### src/rtl/mips32i_mem_pkg.sv
// Shared types for the mips32i memory arbiter.
// FSM states, grant-owner encoding and size codes.
package mips32i_mem_pkg;

  typedef enum logic [2:0] {
    S_IDLE,
    S_FETCH,
    S_DATA,
    S_DONE,
    S_ERR
  } state_t;

  typedef enum logic {
    OWN_FETCH = 1'b0,
    OWN_DATA  = 1'b1
  } owner_t;

  localparam logic [1:0] SIZE_WORD = 2'b11;

endpackage

### src/rtl/mips32i_wait_timer.sv
// Wait-cycle counter for a pending memory access.
// clk/rst, clr (grant), en (waiting), expired (last allowed cycle).
module mips32i_wait_timer #(
  parameter int TIMEOUT = 255
) (
  input  logic clk,
  input  logic rst,
  input  logic clr,
  input  logic en,
  output logic expired
);

  localparam int W = $clog2(TIMEOUT + 1);
  localparam logic [W-1:0] CNT_MAX  = W'(TIMEOUT);
  localparam logic [W-1:0] CNT_LAST = W'(TIMEOUT - 1);

  logic [W-1:0] cnt;

  always_ff @(posedge clk) begin
    if (rst) begin
      cnt <= '0;
    end else if (clr) begin
      cnt <= '0;
    end else if (en && cnt != CNT_MAX) begin
      cnt <= cnt + W'(1);
    end
  end

  // cnt holds the number of already-elapsed wait cycles, so
  // the current cycle is the TIMEOUT-th one when cnt hits LAST.
  assign expired = en && (cnt >= CNT_LAST);

endmodule

### src/rtl/mips32i_mem_arbiter.sv
// Arbitrates fetch and load/store ports onto one memory port.
// Ports: if_* fetch, d_* data, mem_* memory, cpu_stall, bus_err.
module mips32i_mem_arbiter
  import mips32i_mem_pkg::*;
#(
  parameter int TIMEOUT = 255
) (
  input  logic        clk,
  input  logic        rst,
  input  logic        if_req,
  input  logic [31:0] if_addr,
  output logic [31:0] if_inst,
  output logic        if_done,
  input  logic        d_rd_en,
  input  logic        d_wt_en,
  input  logic [31:0] d_addr,
  input  logic [31:0] d_wdata,
  input  logic [1:0]  d_size,
  output logic [31:0] d_rdata,
  output logic        d_done,
  output logic        bus_err,
  output logic        cpu_stall,
  output logic        mem_req,
  output logic        mem_we,
  output logic [31:0] mem_addr,
  output logic [31:0] mem_wdata,
  output logic [1:0]  mem_size,
  input  logic [31:0] mem_rdata,
  input  logic        mem_ack
);

  state_t state, state_n;
  owner_t owner;

  logic d_req;
  logic grant_fetch;
  logic grant_data;
  logic waiting;
  logic expired;
  logic abort;
  logic finish;

  assign d_req = d_rd_en | d_wt_en;

  mips32i_wait_timer #(
    .TIMEOUT(TIMEOUT)
  ) u_timer (
    .clk    (clk),
    .rst    (rst),
    .clr    (grant_fetch | grant_data),
    .en     (waiting),
    .expired(expired)
  );

  always_ff @(posedge clk) begin
    if (rst) state <= S_IDLE;
    else     state <= state_n;
  end

  always_comb begin
    state_n     = state;
    grant_fetch = 1'b0;
    grant_data  = 1'b0;
    waiting     = 1'b0;
    unique case (state)
      S_IDLE: begin
        // owner doubles as last_grant: on a tie the port
        // that did not win last time is served.
        if (d_req && (!if_req || owner == OWN_FETCH)) begin
          state_n    = S_DATA;
          grant_data = 1'b1;
        end else if (if_req) begin
          state_n     = S_FETCH;
          grant_fetch = 1'b1;
        end
      end
      S_FETCH, S_DATA: begin
        waiting = 1'b1;
        if (mem_ack)      state_n = S_DONE;
        else if (expired) state_n = S_ERR;
      end
      S_DONE, S_ERR: state_n = S_IDLE;
      default:       state_n = S_IDLE;
    endcase
  end

  assign finish = waiting && mem_ack;
  assign abort  = waiting && !mem_ack && expired;

  always_ff @(posedge clk) begin
    if (rst) begin
      owner     <= OWN_FETCH;
      mem_we    <= 1'b0;
      mem_addr  <= '0;
      mem_wdata <= '0;
      mem_size  <= '0;
      if_inst   <= '0;
      d_rdata   <= '0;
    end else begin
      if (grant_data) begin
        owner     <= OWN_DATA;
        mem_addr  <= d_addr;
        mem_wdata <= d_wdata;
        mem_size  <= d_size;
        mem_we    <= d_wt_en;
      end else if (grant_fetch) begin
        owner     <= OWN_FETCH;
        mem_addr  <= if_addr;
        mem_wdata <= '0;
        mem_size  <= SIZE_WORD;
        mem_we    <= 1'b0;
      end
      if (finish) begin
        if (owner == OWN_FETCH) if_inst <= mem_rdata;
        else if (!mem_we)       d_rdata <= mem_rdata;
      end
      if (abort) begin
        if (owner == OWN_FETCH) if_inst <= '0;
        else                    d_rdata <= '0;
      end
    end
  end

  logic fin_state;
  assign fin_state = (state == S_DONE) || (state == S_ERR);

  assign mem_req   = (state == S_FETCH) || (state == S_DATA);
  assign if_done   = fin_state && (owner == OWN_FETCH);
  assign d_done    = fin_state && (owner == OWN_DATA);
  assign bus_err   = (state == S_ERR);
  assign cpu_stall = (if_req & ~if_done) | (d_req & ~d_done);

endmodule

### config.mk
export PLATFORM = ihp-sg13g2
export DESIGN_NAME = mips32i_mem_arbiter
export DESIGN_NICKNAME = d
export VERILOG_FILES = /design/src/rtl/mips32i_mem_pkg.sv /design/src/rtl/mips32i_wait_timer.sv /design/src/rtl/mips32i_mem_arbiter.sv
export SDC_FILE = /design/constraint.sdc
export NUM_CORES = 1
export LEC_CHECK = 0
export ABC_CLOCK_PERIOD_IN_PS = 1900
export BUFFER_PORTS_ARGS = -buffer_cell sg13g2_buf_4
export CELL_PAD_IN_SITES_DETAIL_PLACEMENT = 1
export CELL_PAD_IN_SITES_GLOBAL_PLACEMENT = 1
export CORE_MARGIN = 24
export CORE_UTILIZATION = 42
export CTS_BUF_LIST = sg13g2_buf_8
export CTS_CLUSTER_SIZE = 4
export DETAILED_ROUTE_END_ITERATION = 10
export GPL_TIMING_DRIVEN = 0
export PLACE_DENSITY_LB_ADDON = 0.1
export SETUP_SLACK_MARGIN = 0.15
export SLEW_MARGIN = 20
export SYNTH_ARGS = -nofsm -noshare
export SYNTH_HDL_FRONTEND = slang
export SYNTH_SLANG_ARGS = --single-unit
### constraint.sdc
create_clock -name clk -period 1.9 [get_ports clk]
set_clock_uncertainty 0.15 [all_clocks]
set_input_delay 0.19 -clock clk [delete_from_list [all_inputs] [get_ports clk]]
set_output_delay 0.19 -clock clk [all_outputs]
set_load 0.02 [all_outputs]
After elaboration in Yosys (flattened, before gate mapping)
Cells that the tools add are included.

Word-level logic and storage cells: 73. Bits in registers: 143. Input bits: 136. ROM bits: 0. Output and inout port bits: 136. RAM bits: 0. Memories: 0. Bits in latches: 0.

Shifts and indexed selects: 0. Muxes and demuxes: 29. Divide/modulo/power cells: 0. Bitwise gates (word level): 8. Magnitude comparators: 1. Eq/ne operators: 7. Multiply operators: 0. Add/sub/neg operators: 1. Reduce and logical (&&, ||, !) cells: 18.

Operator list (count): $mux W32 (13); $mux W3 (4); $mux W1 (9); $add A8 B1 Y8 const B (1); $ge A8 B8 Y1 const B (1); $logic_and A1 B1 Y1 (8); $ne A8 B8 Y1 const B (1); $eq A3 B2 Y1 const B (2); $ne A3 B3 Y1 const B (2); $pmux W3 S2 (1); $mux W2 (2); $reduce_or A2 Y1 (2); $eq A3 B1 Y1 const B (1); $eq A3 B3 Y1 const B (1); $logic_not A3 Y1 (1); $logic_or A1 B1 Y1 (3); $not A1 Y1 (3); $or A1 B1 Y1 (3); $and A1 B1 Y1 (2); $logic_not A1 Y1 (2); $reduce_and A2 Y1 (1); $reduce_bool A2 Y1 (1).

Longest topological paths before layout
Gate-level depths: netlist (run 1).

Depth after elaboration: 7. Depth in mapped cells: 7. Gate-level depth less buffers: 4.

By module
Synthesis (run 1) repeated with hierarchy kept, for this count alone.

Cells, all modules: 649. Area total of the unflattened synthesis: 11936.2 um^2.

By module, submodules not included: mips32i_mem_arbiter (instances 1, sequential area each 6613.5 um^2, area an instance 11168.7 um^2, cells an instance 602); mips32i_wait_timer (instances 1, sequential area each 391.9 um^2, area an instance 767.5 um^2, cells an instance 47).

Worst setup path before layout (run 1)
OpenSTA, ideal clock, no wires.

Path type: reg-to-reg. Start: register state[1]. End: register d_rdata[30]. Arrival time: 0.978 ns. Library setup time: 0.128 ns. Path buffers: 3. Data required time: 1.622 ns. Stages on the path, launching flop included: 8. Clock period less this slack: 1.256 ns. Path slack: 0.644 ns. Cell sequence: dfrbpq_1 > buf_8 > xnor2_1 > buf_4 > nor4_2 > buf_8 > nand2_1 > o21ai_1.

Longest elaborated chain between the ends: 7. Elaborated cells between the ends (all ways): 11. Those cells by class: eq/ne (2); mux (4); reduce/logical (5).

Ends and longest elaborated chain: start: declaration (line mips32i_mem_arbiter.sv:32) `state_t state, state_n;`; start signal: assignment (line mips32i_mem_arbiter.sv:57) `else state <= state_n;`; $eq A3 B1 Y1 / $eq A3 B2 Y1 (equally long branches) (line mips32i_mem_arbiter.sv:65) `unique case (state)`; $reduce_or A2 Y1 * (line mips32i_mem_arbiter.sv:65); $mux W1 * (line mips32i_mem_arbiter.sv:65); $logic_and A1 B1 Y1 (line mips32i_mem_arbiter.sv:87) `assign finish = waiting && mem_ack;`; $mux W32 (line mips32i_mem_arbiter.sv:113) `if (finish) begin`; $mux W32 (line mips32i_mem_arbiter.sv:118) `if (owner == OWN_FETCH) if_inst <= '0;`; $mux W32 * (line mips32i_mem_arbiter.sv:117) `if (abort) begin`; end signal: assignment (line mips32i_mem_arbiter.sv:115) `else if (!mem_we) d_rdata <= mem_rdata;`; end: declaration (line mips32i_mem_arbiter.sv:19) `output logic [31:0] d_rdata,`.

Mark *: on every way between the ends. The rest lies on a longest branch, timed or not. A chain may end at the register's enable or synchronous reset.

Worst setup path in the final report (run 1)
Start: input d_wt_en. End: register mem_addr[28].

Longest elaborated chain between the ends: 5. Elaborated cells between the ends (all ways): 8. Those cells by class: mux (5); bitwise (1); reduce/logical (2).

Ends and longest elaborated chain: start: declaration (line mips32i_mem_arbiter.sv:15) `input logic d_wt_en,`; $or A1 B1 Y1 * (line mips32i_mem_arbiter.sv:43) `assign d_req = d_rd_en | d_wt_en;`; $logic_and A1 B1 Y1 * (line mips32i_mem_arbiter.sv:69) `if (d_req && (!if_req || owner == OWN_FETCH)) begin`; $mux W1 (line mips32i_mem_arbiter.sv:69); $mux W1 (line mips32i_mem_arbiter.sv:65); $mux W32 / $reduce_bool A2 Y1 (equally long branches); end signal: assignment (line mips32i_mem_arbiter.sv:102) `mem_addr <= d_addr;`; end signal: assignment (line mips32i_mem_arbiter.sv:108) `mem_addr <= if_addr;`; end: declaration (line mips32i_mem_arbiter.sv:25) `output logic [31:0] mem_addr,`.

Marked as above.

==> results of run 1 <==
## worst max-delay path, stage by stage
cell,delay (ns)
dlygate4sd3_1,0.36
buf_4,0.09
or3_1,0.22
nand2_1,0.09
buf_1,0.19
buf_2,0.17
buf_1,0.25
a21oi_1,0.09
a21oi_1,0.17
## worst min-delay path by stage
stage / start / to / slack (ns) / cells after the start
after floorplan: rst / state[1] / 0.09 / 1
final: mem_ack / state[0] / 0.14 / 4
after CTS: mem_ack / state[2] / 0.02 / 4
after global routing: mem_ack / state[2] / 0.12 / 4
after global placement: mem_size[1] / mem_size[1] / 0.13 / 2
after detailed placement: mem_size[1] / mem_size[1] / 0.14 / 2
## placed cells by master, fill, tap and decap left out
cell type / synthesis / layout
nor3_1: 3 / 3
nand3_1: 7 / 7
buf_8: 12 / 66
nor3_2: 1 / 1
dfrbpq_1: 143 / 142
nor2_2: 0 / 1
buf_2: 19 / 32
a22oi_1: 35 / 35
tiehi: 1 / 143
or3_1: 1 / 1
a21o_1: 2 / 2
and4_1: 4 / 4
nand2b_1: 4 / 4
inv_1: 39 / 54
dfrbpq_2: 0 / 1
nor4_1: 5 / 5
and2_1: 4 / 4
and3_1: 2 / 2
nor4_2: 3 / 3
a21oi_2: 1 / 1
or2_1: 1 / 1
dlygate4sd3_1: 0 / 133
nor2b_1: 5 / 4
buf_1: 20 / 53
buf_4: 2 / 273
nand2_1: 166 / 165
xnor2_1: 2 / 2
nor2b_2: 0 / 1
a21oi_1: 75 / 75
o21ai_1: 103 / 103
nand2_2: 0 / 1
nor2_1: 9 / 8
## per-layer routing
layer | vias to the layer above | part of all wire | global-route usage
Metal2 | 4516 | 0.53 | 0.423
Metal5 | - | 0.0015 | 0
Metal3 | 660 | 0.36 | 0.192
Metal1 | 3542 | - | -
Metal4 | 10 | 0.11 | 0.0120
## power groups by stage
stage / clock, mW / sequential, mW / combinational, mW
after global routing: 3.22 / 5.51 / 3.91
after detailed placement: 0 / 5.42 / 3.06
after floorplan: 0 / 5.75 / 1.07
after CTS: 2.94 / 5.39 / 3.30
final: 3.12 / 5.48 / 3.73
after global placement: 0 / 5.39 / 2.90
## through the flow
stage / hold WS [ns] / setup slack, ns / util / power (mW)
after floorplan: 0.0927 / 0.644 / - / 6.81
after global placement: 0.131 / 0.437 / 0.615 / 8.29
after detailed placement: 0.138 / 0.0397 / 0.627 / 8.48
after CTS: 0.0216 / 0.201 / 0.755 / 11.6
after global routing: 0.119 / 0.0365 / 0.759 / 12.6
final: 0.142 / 0.0731 / 0.759 / 12.3
## area by class of cell
cell class                      count  area, µm²
Inverter                           39        212
Fill cell                        1636       6490
Clock buffer                       49       1160
Clock inverter                     15       81.6
Sequential cell                   143       7010
Multi-Input combinational cell    433       3800
Buffer                             53        631
Tie cell                          143       1040
Timing Repair Buffer              455       6580
## cells by family (layout without fill, tap and decap cells)
family / after synthesis / count (layout) / synth area share
AO/OA/AOI/OAI: 216 / 216 / 0.175
other: 1 / 143 / 0.000624
XOR/XNOR: 2 / 2 / 0.00249
AND/OR/NAND/NOR: 215 / 215 / 0.148
buffers and inverters: 92 / 611 / 0.0723
flip-flops: 143 / 143 / 0.602
## sequential cells by signal, summed over array words and instances (netlist names)
| register | flops |
|---|---|
| mem_addr | 32 |
| owner | 1 |
| state | 3 |
| mem_wdata | 32 |
| mem_size | 2 |
| if_inst | 32 |
| u_timer.cnt | 8 |
| d_rdata | 32 |
| mem_we | 1 |
## repair_timing
action	CTS	global route
setup buffers	2	5
setup endpoints to repair	25	83
hold endpoints to repair	134	0
hold buffers	133	0
pin swaps	2	3
resized for setup	1	19
==> flow_summary.toml, run 1 <==
[place]
place_inst = 1126
post_dp_cell_area_mm2 = 0.0169
routabilityCongestion = 0.576
hpwl_um = 29700
io_buffers = 271

[synth]
yosys_register_bits = 143
synthCells = 669
synth_commonest_cells = "nand2_1 (166), dfrbpq_1 (143), o21ai_1 (103), a21oi_1 (75), inv_1 (39)"
ys_seq_area_frac = 0.602
ys.flop_type = "dfrbpq_1"
synth_most_common_cell = "nand2_1"
synthesis.area_mm2 = 0.0116
synth_cell_type_count = 27
synthTopCellsByArea = "dfrbpq_1 (60%), nand2_1 (10%), o21ai_1 (8.0%)"
synth_top_area_frac = 0.602
ys_warn_count = 1
synth_area_per_cell_um2 = 17.4
synth_top_cell_by_area = "dfrbpq_1"

[critical_path]
start_kind = "input port"
rr_endpoint = "u_timer.cnt[4]"
r2r_slack_ns = 0.08
path_class = "in2reg"
cp-end-kind = "flop"
r2r-start = "state[1]"
critPathRequiredTime_ns = 1.90
worstPathArrival_ns = 1.83
crit_path_start = "d_wt_en"
worstRegToRegCells = 7
path_max_fanout = 8
critPathCapture = "mem_addr[28]"

[sta]
fin_tns_setup_ns = 0
slew_viol_final = 0
min_period_ns = 1.83
worst_slew_margin_rel = 0.786
drv_fanout = 1
clock.fmax_ghz = 0.547
tightest_slew_ns = 0.537
grt_setup_unrepaired = "yes"
fin_crit_sh = 0.962
setup_viol_count_final = 0
hold_viol = 0

[floorplan]
well_tap_count = 0
boundaryPins = 272
start_util = 0.431
fp.dieH_um = 214
die_w_um = 214
num_rows = 43
core_area_mm2 = 0.0270
dieArea_mm2 = 0.0460

[cells_and_area]
drive_gt1_frac = 0.286
fin_area_mm2 = 0.0205
nets = 1453
final_cells = 1330
diodes = 0
area_growth_pct = 76.1

[worst_hold_path]
min_path_type = "in2reg"

[power]
p_leak_nw = 443
powerDensity_mw_per_mm2 = 602
p_sw_mw = 3.72
ir_worst_vdd_mv = 10.9
internal-power_mw = 8.61
p_comb_frac = 0.303
clock_power_share = 0.253
swShare = 0.302
p_seq_frac = 0.444

[global_route]
grt_remaining_overflow = 0
grt_pass1_wl_um = 74100
globalRouteTotalUtil = 0.150
antenna_found_initial = 0
grt_pass1_vias = 8208
grt_max_degree = 17

[drt]
viasPerCell = 6.56
drt_iter0_drc = 911
wl_metal3_um = 21300
wl_per_cell_um = 44.2
via_count = 8728
remaining_drc_errors = 0
drt-metal2-wl_um = 31200
dr_wl_metal4_um = 6240
ant_nets = 0
drt_wl_total_um = 58800
dr.pass1.iters = 5

[clocking]
cts-root-buf = "buf_8"
clk_latency_ns = 0.31
cts_made_buffers = 49
cts_tree = "done"
clk_pin_slew_ns = 0.03
htreeDepth = 5
cts_buffer_depth = 3
cts.sinks = 143

[outcome]
status = "complete, but fails checks"
violations = "fanout limit"

[job]
max_cap_violations = 0
Note: power is estimated with default switching activity, not from simulation.
==> run 2, diff against run 1 <==
Settings changed: CORE_ASPECT_RATIO from default to 1.5.
==> flow_summary.toml, run 2 (same netlist as run 1, synthesis figures left out) <==
[sta]
worst_slack_ns = 0.136
setup_viol_count_final = 0
min_period_ns = 1.76
tightest_slew_ns = 0.476
fin_tns_setup_ns = 0
grt_setup_unrepaired = "no"
drv_fanout = 1
slew_viol_final = 0
worst_slew_margin_rel = 0.810
hold_viol = 0
clock.fmax_ghz = 0.567
fin_crit_sh = 0.928

[power]
p_comb_frac = 0.300
p_leak_nw = 468
swShare = 0.296
p_seq_frac = 0.449
powerDensity_mw_per_mm2 = 596
ir_worst_vdd_mv = 9.33
clock_power_share = 0.251
p_sw_mw = 3.62
internal-power_mw = 8.60

[place]
io_buffers = 271
post_dp_cell_area_mm2 = 0.0169
hpwl_um = 29600
place_inst = 1126
place_ws_ns = 0.0407
routabilityCongestion = 0.578

[clocking]
cts_buffer_depth = 3
clk_pin_slew_ns = 0.03
cts_made_buffers = 49
cts-root-buf = "buf_8"
clk_latency_ns = 0.31
cts.sinks = 143
htreeDepth = 5
cts_tree = "done"

[critical_path]
path_class = "in2reg"
start_kind = "input port"
critPathRequiredTime_ns = 1.93
cp-end-kind = "flop"
path_max_fanout = 6
worstPathArrival_ns = 1.79
r2r_slack_ns = 0.20

[floorplan]
boundaryPins = 272
fp.dieH_um = 252
num_rows = 53
well_tap_count = 0
dieArea_mm2 = 0.0463
die_w_um = 184
start_util = 0.428
core_area_mm2 = 0.0272

[outcome]
violations = "fanout limit"
status = "complete, but fails checks"

[drt]
dr.pass1.iters = 5
via_count = 8253
wl_per_cell_um = 40.8
viasPerCell = 6.19
remaining_drc_errors = 0
drt_wl_total_um = 54300
ant_nets = 0
drt_iter0_drc = 763

[cells_and_area]
area_growth_pct = 76.1
nets = 1456
fin_area_mm2 = 0.0205
drive_gt1_frac = 0.284
layout_common_cells = "buf_4 (275), nand2_1 (165), dfrbpq_1 (143), tiehi (143), dlygate4sd3_1 (132)"
fillers = 1612
diodes = 0
final_common_cell = "buf_4"
final_cells = 1333

[worst_hold_path]
min_path_type = "in2reg"

[global_route]
globalRouteTotalUtil = 0.154
grt_pass1_wl_um = 75000
grt_pass1_vias = 8341
grt_remaining_overflow = 0
grt_max_degree = 17
antenna_found_initial = 0

[job]
max_cap_violations = 0
==> run 2: cell type report <==
class,count,area (µm²),share of cell area
multi-input cells,433,3790,0.185
tie cells,143,1040,0.0506
flip-flops and latches,143,7010,0.342
repair buffers,458,6570,0.321
plain buffers,53,633,0.0309
inverters,39,212,0.0104
clock inverters,15,81.6,0.00398
clock buffers,49,1160,0.0564
==> run 2: repair_timing <==
| item | CTS | global route |
|---|---|---|
| resized for setup | 0 | 17 |
| setup buffers | 5 | 6 |
| hold buffers | 132 | 0 |
| setup endpoints to repair | 26 | 75 |
| hold endpoints to repair | 134 | 0 |
| pin swaps | 3 | 4 |
==> run 2: worst max-delay path, stage by stage <==
cell and delay [ns]:
dlygate4sd3_1 0.39, buf_4 0.10, or3_1 0.21, and2_1 0.12, buf_2 0.12, o21ai_1 0.17
a21oi_1 0.08, dlygate4sd3_1 0.41
==> run 2: path summary, 6_finish.rpt <==
kind                        end   startpoint  cells after the start
setup / recovery   mem_addr[17]      d_wt_en                      8
hold / removal     mem_addr[16]  if_addr[16]                      5
setup reg to reg  mem_wdata[12]     state[1]                      9
hold reg to reg     if_inst[23]  if_inst[23]                      2
==> run 2: metal layers <==
metal,vias to the layer above,global-route usage,wire length [µm]
Metal4,0,0.0230,4730
Metal1,3558,-,-
Metal2,4229,0.421,28800
Metal3,466,0.200,20800
Metal5,-,0,0
==> run 2: metrics by stage <==
step                hold WS, ns  power (mW)   util
floorplan                0.0927        6.81      -
global placement          0.129        8.28  0.610
detailed placement        0.136        8.47  0.622
CTS                      0.0120        11.7  0.750
global route             0.0744        12.6  0.753
finish                   0.0836        12.2  0.753
==> run 2: power groups by stage <==
stage	Clock, mW	Sequential (mW)	Combinational [mW]
2_1_floorplan	0	5.75	1.07
3_3_place_gp	0	5.39	2.89
6_report	3.07	5.49	3.66
3_5_place_dp	0	5.41	3.06
4_1_cts	2.97	5.39	3.30
5_1_grt	3.19	5.53	3.84
